## src/rtl/write_once_reg_bank.sv

```systemverilog
// Bank of write-once registers: each register commits one write, then locks
// itself (via wr_data[0] or lock_all) until reset; writes to locked registers are counted.
module write_once_reg_bank #(
    parameter int DATA_W    = 16,
    parameter int ADDR_W    = 2,
    parameter int ERR_CNT_W = 8
) (
    input  logic                    Clk,
    input  logic                    ip_resetn,
    input  logic                    wr_en,
    input  logic [ADDR_W-1:0]       wr_addr,
    input  logic [DATA_W-1:0]       wr_data,
    input  logic                    lock_all,
    input  logic                    rd_en,
    input  logic [ADDR_W-1:0]       rd_addr,
    input  logic                    err_clr,
    output logic [DATA_W-1:0]       rd_data,
    output logic                    rd_valid,
    output logic [(2**ADDR_W)-1:0]  lock_status,
    output logic                    wr_err,
    output logic [ERR_CNT_W-1:0]    err_count
);

    localparam int NUM_REGS = 2**ADDR_W;

    logic [DATA_W-1:1]    payload [NUM_REGS];
    logic [NUM_REGS-1:0]  lock;
    logic [NUM_REGS-1:0]  lock_next;
    logic [ERR_CNT_W-1:0] err_next;
    logic                 wr_accept;
    logic                 wr_reject;

    assign lock_status = lock;

    // NOTE: every output of an always_comb gets a default first, so no path can infer a latch.
    always_comb begin
        wr_accept = wr_en & ~lock[wr_addr];
        wr_reject = wr_en &  lock[wr_addr];

        lock_next = lock;
        if (lock_all) begin
            lock_next = '1;
        end
        // An accepted write targets an unlocked register, so OR-ing keeps a same-cycle lock_all.
        if (wr_accept) begin
            lock_next[wr_addr] = lock_next[wr_addr] | wr_data[0];
        end

        err_next = err_count;
        if (err_clr) begin
            err_next = wr_reject ? ERR_CNT_W'(1) : '0;
        end else if (wr_reject && (err_count != '1)) begin
            err_next = err_count + ERR_CNT_W'(1);
        end
    end

    // NOTE: the payload array is reset because reset must clear all stored data immediately;
    // state is updated with non-blocking assignments so all reads see pre-edge values.
    always_ff @(posedge Clk or negedge ip_resetn) begin
        if (!ip_resetn) begin
            for (int i = 0; i < NUM_REGS; i++) begin
                payload[i] <= '0;
            end
            lock      <= '0;
            rd_data   <= '0;
            rd_valid  <= 1'b0;
            wr_err    <= 1'b0;
            err_count <= '0;
        end else begin
            if (wr_accept) begin
                payload[wr_addr] <= wr_data[DATA_W-1:1];
            end
            lock      <= lock_next;
            wr_err    <= wr_reject;
            err_count <= err_next;
            rd_valid  <= rd_en;
            if (rd_en) begin
                rd_data <= {payload[rd_addr], lock[rd_addr]};
            end
        end
    end

endmodule
```

## config.mk

```make
export PLATFORM = ihp-sg13g2
export DESIGN_NAME = write_once_reg_bank
export DESIGN_NICKNAME = d
export VERILOG_FILES = /design/src/rtl/write_once_reg_bank.sv
export SDC_FILE = /design/constraint.sdc
export NUM_CORES = 1
export LEC_CHECK = 0
export ABC_CLOCK_PERIOD_IN_PS = 1510
export BUFFER_PORTS_ARGS = -buffer_cell sg13g2_buf_2
export CAP_MARGIN = 20
export CORE_ASPECT_RATIO = 0.5
export CORE_UTILIZATION = 47
export CTS_CLUSTER_DIAMETER = 100
export CTS_CLUSTER_SIZE = 8
export DETAILED_ROUTE_END_ITERATION = 8
export HOLD_SLACK_MARGIN = 0.06
export PLACE_DENSITY_LB_ADDON = 0.05
export SLEW_MARGIN = 20
export SYNTH_ARGS = -nofsm -noshare
export SYNTH_HDL_FRONTEND = slang
export SYNTH_SLANG_ARGS = --single-unit
```

## constraint.sdc

```tcl
create_clock -name Clk -period 1.51 [get_ports Clk]
set_input_delay 0.3775 -clock Clk [delete_from_list [all_inputs] [get_ports Clk]]
set_output_delay 0.3775 -clock Clk [all_outputs]
set_load 0.05 [all_outputs]
```

==> results of run 1 <==
[worst paths after layout]
path	start	to	slack [ps]
min in group asynchronous	ip_resetn	err_count[7]	330
max in group asynchronous	ip_resetn	payload[41]	710
setup / recovery	lock_status[0]	lock_status[0]	410
hold / removal	err_clr	err_count[2]	260
hold reg to reg	err_count[5]	err_count[5]	310
setup reg to reg	lock_status[0]	err_count[5]	420
[flip-flops by register name, summed over array words and instances, names as in the netlist]
| name | flops |
|---|---|
| err_count | 8 |
| lock_status | 4 |
| payload | 60 |
| rd_data | 16 |
| rd_valid | 1 |
| wr_err | 1 |
[Yosys cell counts, types with 4 or more instances]
cell | count | area [um^2]
mux4_1 | 16 | 610
nor2_1 | 7 | 50.8
dfrbpq_1 | 90 | 4410
or2_1 | 4 | 36.3
mux2_1 | 83 | 1510
inv_1 | 10 | 54.4
nand2_1 | 6 | 43.5
o21ai_1 | 4 | 36.3
buf_2 | 6 | 54.4
[worst reg2reg max path, stage delays in order (launching register included)]
cell and delay (ps):
dfrbpq_1 240, mux2_1 130, a22oi_1 160, buf_1 140
or4_1 210, a22oi_1 80
[area by class of cell]
class,count,area share
flip-flops and latches,90,0.505
multi-input cells,150,0.300
repair buffers,93,0.0980
clock buffers,17,0.0859
inverters,11,0.00707
clock inverters,6,0.00374
[report_power, final]
part / switching [mW] / internal, mW
logic: 0.198 / 0.182
registers: 0.0457 / 3.38
clock network: 0.732 / 1.60
[metal layers]
metal   vias up  GRT usage  part of all wire
Metal1     1258          -                 -
Metal2     1142      0.152              0.51
Metal3       28      0.117              0.48
Metal4        0          0            0.0096
Metal5        -          0                 0
[cells by family after synthesis]
logic type             after synthesis  share of synthesized area
multiplexers                        99                      0.292
flip-flops                          90                      0.608
AND/OR/NAND/NOR                     40                     0.0536
buffers and inverters               24                     0.0308
AO/OA/AOI/OAI                       11                     0.0155
[per-stage QoR]
stage	utilization	std cells	instance area, um^2
6_report	0.599	367	8720
3_5_place_dp	0.545	344	7940
2_1_floorplan	-	264	7250
4_1_cts	0.599	367	8720
3_3_place_gp	0.545	344	7940
5_1_grt	0.599	367	8720
==> metrics.md, run 1 <==
| Metric | Value |
|---|---|
| Share of cells above drive strength 1 | `0.234` |
| Initial core utilization | `0.498` |
| Critical Path AT | `720 ps` |
| Syn avg cell area | `27.5 um^2` |
| DRC errors left | `0` |
| Period utilisation layout | `0.727` |
| Worst slack, placed | `124 ps` |
| Commonest non-fill, non-tap cell in the layout | `dfrbpq_1` |
| First-pass GRT wire length | `19.5 mm` |
| Worst path top cell family by delay | `flip-flops` |
| Slew HR | `0.889` |
| Vias in the first global route | `2,685` |
| Synth Cell Area | `7250 um^2` |
| Commonest non-fill, non-tap cells in the layout | `dfrbpq_1 (90), mux2_1 (83), buf_2 (61)` |
| Antenna diodes | `0` |
| Synth unique cells | `29` |
| Final setup violation count | `0` |
| Post-layout min period | `1100 ps` |
| Vias/cell | `6.62` |
| Critical Path Start Type | `flip-flop` |
| Die Y | `123 um` |
| Hold path depth | `2` |
| H-tree depth | `4` |
| Cts repair resizes | `0` |
| Fmax | `0.911 GHz` |
| Synthesized flop and latch total | `90` |
| Crit-path cells | `buf_2` |
| Setup crit end kind | `output port` |
| Clk sink count | `90` |
| Drt wl/cell | `33.6 um` |
| DR vias | `2,428` |
| Insertion delay of the later-clocked pin in the worst-skew pair | `300 ps` |
| Max-cap violations | `0` |
| Status | `finished, violations left` |
| Max-fanout violation count | `1` |
| Drt pass-1 iters | `4` |
| Routed wire length | `12.3 mm` |
| Initial antenna violation count | `0` |
| CTS Root Cell | `buf_8` |
| Setup WS post-layout | `412 ps` |
| Setup Fix Bufs, Post-CTS | `0` |
| Final nets | `389` |
| Core Region | `14,600 um^2` |
| Crit Path Class | `reg2out` |
| Syn-to-layout area delta | `20.4%` |
| Iter 0 DRT Violations | `90` |
| Failing checks | `max-fanout violations` |
| Port Buffers | `55` |
| Seq/Total Area, Yosys | `0.608` |
| WP buf/inv | `1` |
| CTS hold repair buffers | `0` |
| Chip Width | `211 um` |
| Min-Delay Path Class | `in2reg` |
| WL Metal4 | `118 um` |
| Clk slew on worst S/H paths | `30 ps` |
| CTS max path bufs | `2` |
| Largest stage delay on the critical path | `240 ps` |
| FF-to-FF path depth | `5` |
| CTS Buf Count | `17` |
| Post-route ant nets | `0` |
| GPL Wtd Cong | `0.475` |
| CTS tree | `built` |
| WL Metal3 | `5.98 mm` |
| Ports | `56` |
| Slew Viols, Final | `0` |
| GRT Util Overall | `0.0665` |
| Worst hold slack | `264 ps` |
| Worst clock skew | `9.86 ps` |
| Filler cells | `672` |
| Tap Cells | `0` |
| Syn Nets | `290` |
| Peak VDD IR | `3230 uV` |
| Final hold violations | `0` |
| Mapped Cells | `264` |
| Post-DP HPWL | `9.29 mm` |
| Total global routing overflow | `0` |
| Overall Power | `6.13 mW` |
| Dominant synthesized flop cell | `dfrbpq_1` |
| Slew @ Worst Pin | `277 ps` |
| Metal2 Routed Length | `6.24 mm` |
| PD cells | `703 nW/um^2` |
| FF+latch area | `4410 um^2` |
| Total Neg Setup Slack | `0 ps` |
| CP Max Fanout | `6` |
| Unrepaired setup endpoints after global routing | `no` |
| Crit-path slowest cell | `dfrbpq_1` |
| Yosys warning total | `1` |
| Largest net degree at the start of global routing | `17` |
| Data required, critical path | `1130 ps` |
| # rows | `22` |
| DIE AREA | `25,900 um^2` |
| P_leak | `437 nW` |
| Crit path depth | `1` |
| Area occupied by multi-input gates | `2620 um^2` |
Power figures use the tool's default switching activity.
==> run 2: changes to the inputs <==
Settings changed: ABC_CLOCK_PERIOD_IN_PS 1510 to 1000.
Clock period 1.51 ns to 1 ns, I/O delays scaled along.
==> metrics.md, run 2 (synthesis results as in run 1) <==
| Metric | Value |
|---|---|
| Final setup violation count | `0 (unchanged)` |
| Top Metal Used | `Metal4` |
| Unrepaired setup endpoints after global routing | `yes` |
| Initial antenna violation count | `0 (unchanged)` |
| Placed inst area | `8200 um^2 (+3.3%)` |
| Critical Path Start Type | `flip-flop` |
| Clk slew on worst S/H paths | `30 ps (about the same)` |
| Die Y | `123 um (unchanged)` |
| Top flop regs | `payload x60, rd_data x16, err_count x8` |
| Max-cap violations | `0 (unchanged)` |
| DP Cell Count | `356 (+3.5%)` |
| GPL Wtd Cong | `0.481 (+1.2%)` |
| WL Metal4 | `49 um (-58%)` |
| Peak VDD IR | `13,200 uV (+310%)` |
| Metal2 Routed Length | `6.31 mm (+1.1%)` |
| DR vias | `2,448 (+0.82%)` |
| Data required, critical path | `1180 ps (+50 ps)` |
| Failing checks | `max-fanout violations` |
| WHS Endpoint | `err_count[2]` |
| Design area | `9150 um^2 (+4.9%)` |
| Fin cells | `391 (+6.5%)` |
| Vias in the first global route | `2,732 (+1.8%)` |
| Final hold violations | `0 (unchanged)` |
| # rows | `22 (unchanged)` |
| Status | `finished, violations left` |
| Fmax | `1.04 GHz` |
| PD cells | `1020 nW/um^2 (+46%)` |
| Drt pass-1 iters | `4 (unchanged)` |
| Chip Width | `211 um (unchanged)` |
| Crit Path Class | `reg2reg` |
| Period utilisation layout | `0.961` |
| Initial core utilization | `0.498 (unchanged)` |
| Slew Viols, Final | `0 (unchanged)` |
| CTS Buf Count | `17 (unchanged)` |
| Clk sink count | `90 (unchanged)` |
| Setup WS post-layout | `38.9 ps (-373 ps)` |
| Post-layout min period | `961 ps` |
| Slew @ Worst Pin | `199 ps (-78.5 ps)` |
| Worst reg2reg path startpoint | `lock_status[1]` |
| Insertion delay of the later-clocked pin in the worst-skew pair | `290 ps (about the same)` |
| Vias/cell | `6.26 (-5.4%)` |
| WL Metal3 | `6.03 mm (+0.95%)` |
| Setup slack, reg-to-reg | `40 ps (-380 ps)` |
| Filler cells | `662 (-1.5%)` |
| Max FFs per register | `60 (unchanged)` |
| Hold path depth | `2 (unchanged)` |
| FF-to-FF path depth | `4 (-1)` |
| Largest net degree at the start of global routing | `17 (unchanged)` |
| Final design utilization | `0.628 (+0.0294)` |
| Tap Cells | `0 (unchanged)` |
| Critical Path AT | `1140 ps (+420 ps)` |
| Post-route ant nets | `0 (unchanged)` |
| HP Start | `err_clr` |
| Largest Register | `payload` |
| Worst slack, placed | `-127 ps (-250 ps)` |
| CTS max path bufs | `2 (unchanged)` |
| DIE AREA | `25,900 um^2 (unchanged)` |
| Total global routing overflow | `0 (unchanged)` |
| Slew HR | `0.921 (+0.0313)` |
| Worst clock skew | `4.42 ps (-5.44 ps)` |
| Post-DP HPWL | `9.36 mm (+0.77%)` |
| Antenna diodes | `0 (unchanged)` |
| Core Region | `14,600 um^2 (unchanged)` |
| Min-Delay Path Class | `in2reg` |
| CP Max Fanout | `5 (-1)` |
| Ports | `56 (unchanged)` |
| DRC errors left | `0 (unchanged)` |
| Final nets | `406 (+4.4%)` |
| Share of cells above drive strength 1 | `0.297 (+0.0623)` |
| Commonest non-fill, non-tap cells in the layout | `mux2_1 (83), dfrbpq_1 (80), buf_2 (62)` |
| Setup crit end kind | `flip-flop` |
| First-pass GRT wire length | `19.4 mm (-0.59%)` |
| Drt wl/cell | `31.7 um (-5.7%)` |
| Worst hold slack | `146 ps (-118 ps)` |
| Iter 0 DRT Violations | `86 (-4.4%)` |
| Commonest non-fill, non-tap cell in the layout | `mux2_1` |
| Syn-to-layout area delta | `26.3%` |
| Crit Reg-Reg Endpoint | `err_count[4]` |
| Routed wire length | `12.4 mm (+0.45%)` |
| P_leak | `416 nW (-4.7%)` |
| Port Buffers | `55 (unchanged)` |
| GRT Util Overall | `0.0665 (about the same)` |
| CTS tree | `built` |
| CTS Root Cell | `buf_8` |
| Max-fanout violation count | `1 (unchanged)` |
| H-tree depth | `4 (unchanged)` |
## run 2: cell types whose count changed in the layout (fill, tap and decap cells not counted)
cell           previous run  this run
buf_2                    61        62
buf_1                    28        31
dfrbpq_1                 90        80
buf_4                     2         9
buf_8                     2        15
buf_16                   17        16
dlygate4sd3_1             0         1
dfrbpq_2                  0        10
## run 2: worst max path at each step
stage,endpoint,startpoint,depth (start not counted)
after floorplan,err_count[4],lock_status[0],4
after global placement,payload[17],wr_addr[1],6
after detailed placement,err_count[0],wr_addr[0],7
after CTS,err_count[4],lock_status[3],4
after global routing,err_count[4],lock_status[1],4
final,err_count[4],lock_status[1],4
## run 2: where the power goes
group,total [mW],switching [mW],internal (mW)
sequential,5.17,0.0699,5.10
combinational,0.603,0.303,0.300
clock,3.60,1.11,2.49
total,9.38,1.49,7.89
## run 2: metal layers
metal | track usage | vias up
Metal5 | 0 | -
Metal4 | 0 | 0
Metal3 | 0.117 | 12
Metal2 | 0.152 | 1133
Metal1 | - | 1303
## run 2: critical path: stages (launching register included)
cell	delay [ps]
dfrbpq_2	200
mux2_1	100
a22oi_1	110
nor4_1	230
mux2_1	200
## run 2: final cells by class
| cell class | count | area (um^2) | area share |
|---|---|---|---|
| Inverter | 11 | 61.7 | 0.00674 |
| Clock inverter | 6 | 32.7 | 0.00357 |
| Clock buffer | 24 | 800 | 0.0874 |
| Timing Repair Buffer | 110 | 1210 | 0.133 |
| Multi-Input combinational cell | 150 | 2620 | 0.286 |
| Sequential cell | 90 | 4430 | 0.484 |
## run 2: metrics by stage
step | power (mW) | setup TNS, ps
2_1_floorplan | 5.56 | -10.4
3_5_place_dp | 5.81 | -4640
3_3_place_gp | 5.80 | -3860
4_1_cts | 9.43 | 0
5_1_grt | 9.62 | -54.3
6_report | 9.38 | 0
## run 2: repair_timing
action,in CTS,in global routing
cloned,0,0
hold buffers,1,0
pin swaps,0,1
gates resized for setup,7,4
endpoints found under the hold margin,1,0
setup buffers,0,5
endpoints found under the setup margin,3,7
==> run 3: changes to the inputs <==
Settings changed: CTS_BUF_LIST set to sg13g2_buf_4 sg13g2_buf_8.
==> metrics.md, run 3 (synthesis results as in run 1) <==
| Metric | Value |
|---|---|
| Final nets | `404 (-0.49%)` |
| DRC errors left | `0 (unchanged)` |
| Syn-to-layout area delta | `20.6%` |
| Tap Cells | `0 (unchanged)` |
| Crit-path cells | `mux2_1 > a22oi_1 > nor4_1 > mux2_1` |
| CTS tree | `built` |
| Min-Delay Path Class | `in2reg` |
| Share of cells above drive strength 1 | `0.298 (+0.00153)` |
| Drt wl/cell | `32.1 um (+1.2%)` |
| Antenna diodes | `0 (unchanged)` |
| Post-layout min period | `1000 ps (+38.5 ps)` |
| Period utilisation layout | `1.00 (+0.0385)` |
| Worst hold slack | `140 ps (-6.67 ps)` |
| Crit-path slowest cell | `nor4_1` |
| P_leak | `431 nW (+3.6%)` |
| GPL Wtd Cong | `0.481 (unchanged)` |
| WP buf/inv | `0 (unchanged)` |
| Iter 0 DRT Violations | `92 (+7.0%)` |
| Data required, critical path | `1110 ps (-70 ps)` |
| WL Metal3 | `6.00 mm (-0.55%)` |
| Design area | `8740 um^2 (-4.5%)` |
| Slew @ Worst Pin | `211 ps (+12.3 ps)` |
| Top flop regs | `payload x60, rd_data x16, err_count x8` |
| Failing checks | `max-fanout violations` |
| Total global routing overflow | `0 (unchanged)` |
| CTS max path bufs | `2 (unchanged)` |
| Peak VDD IR | `9900 uV (-25%)` |
| First-pass GRT wire length | `19.3 mm (-0.29%)` |
| Unrepaired setup endpoints after global routing | `yes` |
| Insertion delay of the later-clocked pin in the worst-skew pair | `230 ps (-60 ps)` |
| CP startpoint | `lock_status[1]` |
| DIE AREA | `25,900 um^2 (unchanged)` |
| H-tree depth | `4 (unchanged)` |
| Crit Path Class | `reg2reg` |
| Top Metal Used | `Metal4` |
| FF-to-FF path depth | `4 (unchanged)` |
| Largest stage delay on the critical path | `240 ps (about the same)` |
| Max-fanout violation count | `1 (unchanged)` |
| Placed inst area | `8200 um^2 (unchanged)` |
| Worst reg2reg path startpoint | `lock_status[1]` |
| GRT Util Overall | `0.0666 (+0.0000747)` |
| Setup crit end kind | `flip-flop` |
| Initial antenna violation count | `0 (unchanged)` |
| Final setup violation count | `0 (unchanged)` |
| PD cells | `912 nW/um^2 (-11%)` |
| Critical Path Start Type | `flip-flop` |
| Post-DP HPWL | `9.36 mm (unchanged)` |
| Ports | `56 (unchanged)` |
| Worst clock skew | `4.03 ps (-0.393 ps)` |
| Final hold violations | `0 (unchanged)` |
| Largest Register | `payload` |
| Fmax | `1.00 GHz (-3.8%)` |
| Commonest non-fill, non-tap cells in the layout | `mux2_1 (83), dfrbpq_1 (80), buf_2 (61)` |
| CTS Root Cell | `buf_8` |
| Status | `finished, violations left` |
| Max FFs per register | `60 (unchanged)` |
| CTS hold repair buffers | `0 (-1)` |
| Critical Path AT | `1110 ps (-30 ps)` |
| CP Max Fanout | `5 (unchanged)` |
| # rows | `22 (unchanged)` |
| Vias/cell | `6.25 (-0.22%)` |
| Most used cell along the critical path | `mux2_1` |
| Initial core utilization | `0.498 (unchanged)` |
| Core Region | `14,600 um^2 (unchanged)` |
| End of the critical path | `err_count[4]` |
| Worst path top cell family by delay | `multiplexers` |
| Slew HR | `0.916 (-0.00489)` |
| Final design utilization | `0.600 (-0.0281)` |
| Crit path depth | `4 (unchanged)` |
| DR vias | `2,430 (-0.74%)` |
| Commonest non-fill, non-tap cell in the layout | `mux2_1` |
| WL Metal4 | `88 um (+80%)` |
| Port Buffers | `55 (unchanged)` |
| Drt pass-1 iters | `6 (+2)` |
| Routed wire length | `12.5 mm (+0.70%)` |
| Chip Width | `211 um (unchanged)` |
| Total Neg Setup Slack | `0 ps (unchanged)` |
| Die Y | `123 um (unchanged)` |
| Slew Viols, Final | `0 (unchanged)` |
| Largest net degree at the start of global routing | `17 (unchanged)` |
| Clk sink count | `90 (unchanged)` |
| Clk slew on worst S/H paths | `30 ps (about the same)` |
| Metal2 Routed Length | `6.39 mm (+1.3%)` |
| Setup slack, reg-to-reg | `0.5 ps (-40 ps)` |
| CTS Buf Count | `17 (unchanged)` |
| Crit Reg-Reg Endpoint | `err_count[4]` |
| Max-cap violations | `0 (unchanged)` |
| Post-route ant nets | `0 (unchanged)` |
| Vias in the first global route | `2,722 (-0.37%)` |
[run 3: cell types whose count changed in the layout (fill, tap and decap cells not counted)]
| cell | before | now |
|---|---|---|
| buf_1 | 31 | 25 |
| buf_16 | 16 | 0 |
| buf_2 | 62 | 61 |
| buf_4 | 9 | 11 |
| buf_8 | 15 | 28 |
| dlygate4sd3_1 | 1 | 0 |
| inv_1 | 16 | 23 |
| nor2_1 | 7 | 6 |
| nor2_2 | 2 | 3 |
| nor3_1 | 3 | 2 |
| nor3_2 | 1 | 2 |
[run 3: layer usage]
layer / vias to the layer above / track usage
Metal1: 1292 / -
Metal2: 1119 / 0.154
Metal3: 19 / 0.116
Metal4: 0 / 0
Metal5: - / 0
[run 3: worst min path at each step]
stage / cells after the start / to / from
final: 1 / rd_valid / rd_en
after global routing: 1 / rd_valid / rd_en
after CTS: 1 / rd_valid / rd_en
after detailed placement: 2 / err_count[5] / err_count[5]
after global placement: 2 / err_count[5] / err_count[5]
after floorplan: 0 / rd_valid / rd_en
[run 3: layout make-up]
type | instances | area [um^2]
fill | 685 | 5830
sequential | 90 | 4430
multi-input combinational | 150 | 2630
timing repair buffer | 108 | 1150
clock buffer | 17 | 401
clock inverter | 13 | 70.8
inverter | 11 | 61.7
[run 3: where the power goes]
group | internal (mW) | switching (mW) | total (mW)
Clock | 1.28 | 0.922 | 2.20
Sequential | 5.10 | 0.0692 | 5.17
Combinational | 0.298 | 0.305 | 0.602
[run 3: metrics by stage]
step	worst slack (ps)	power, mW	instances
4_1_cts	23.5	8.02	386
3_3_place_gp	-99.4	5.80	356
2_1_floorplan	-6.57	5.56	264
6_report	0.497	7.97	389
5_1_grt	-35.2	8.20	389
3_5_place_dp	-127	5.81	356
[run 3: what timing repair did]
action                                  4_1_cts  5_1_grt
resized for setup                             0        7
endpoints found under the hold margin         0        0
endpoints found under the setup margin        0        8
setup buffers                                 0        3
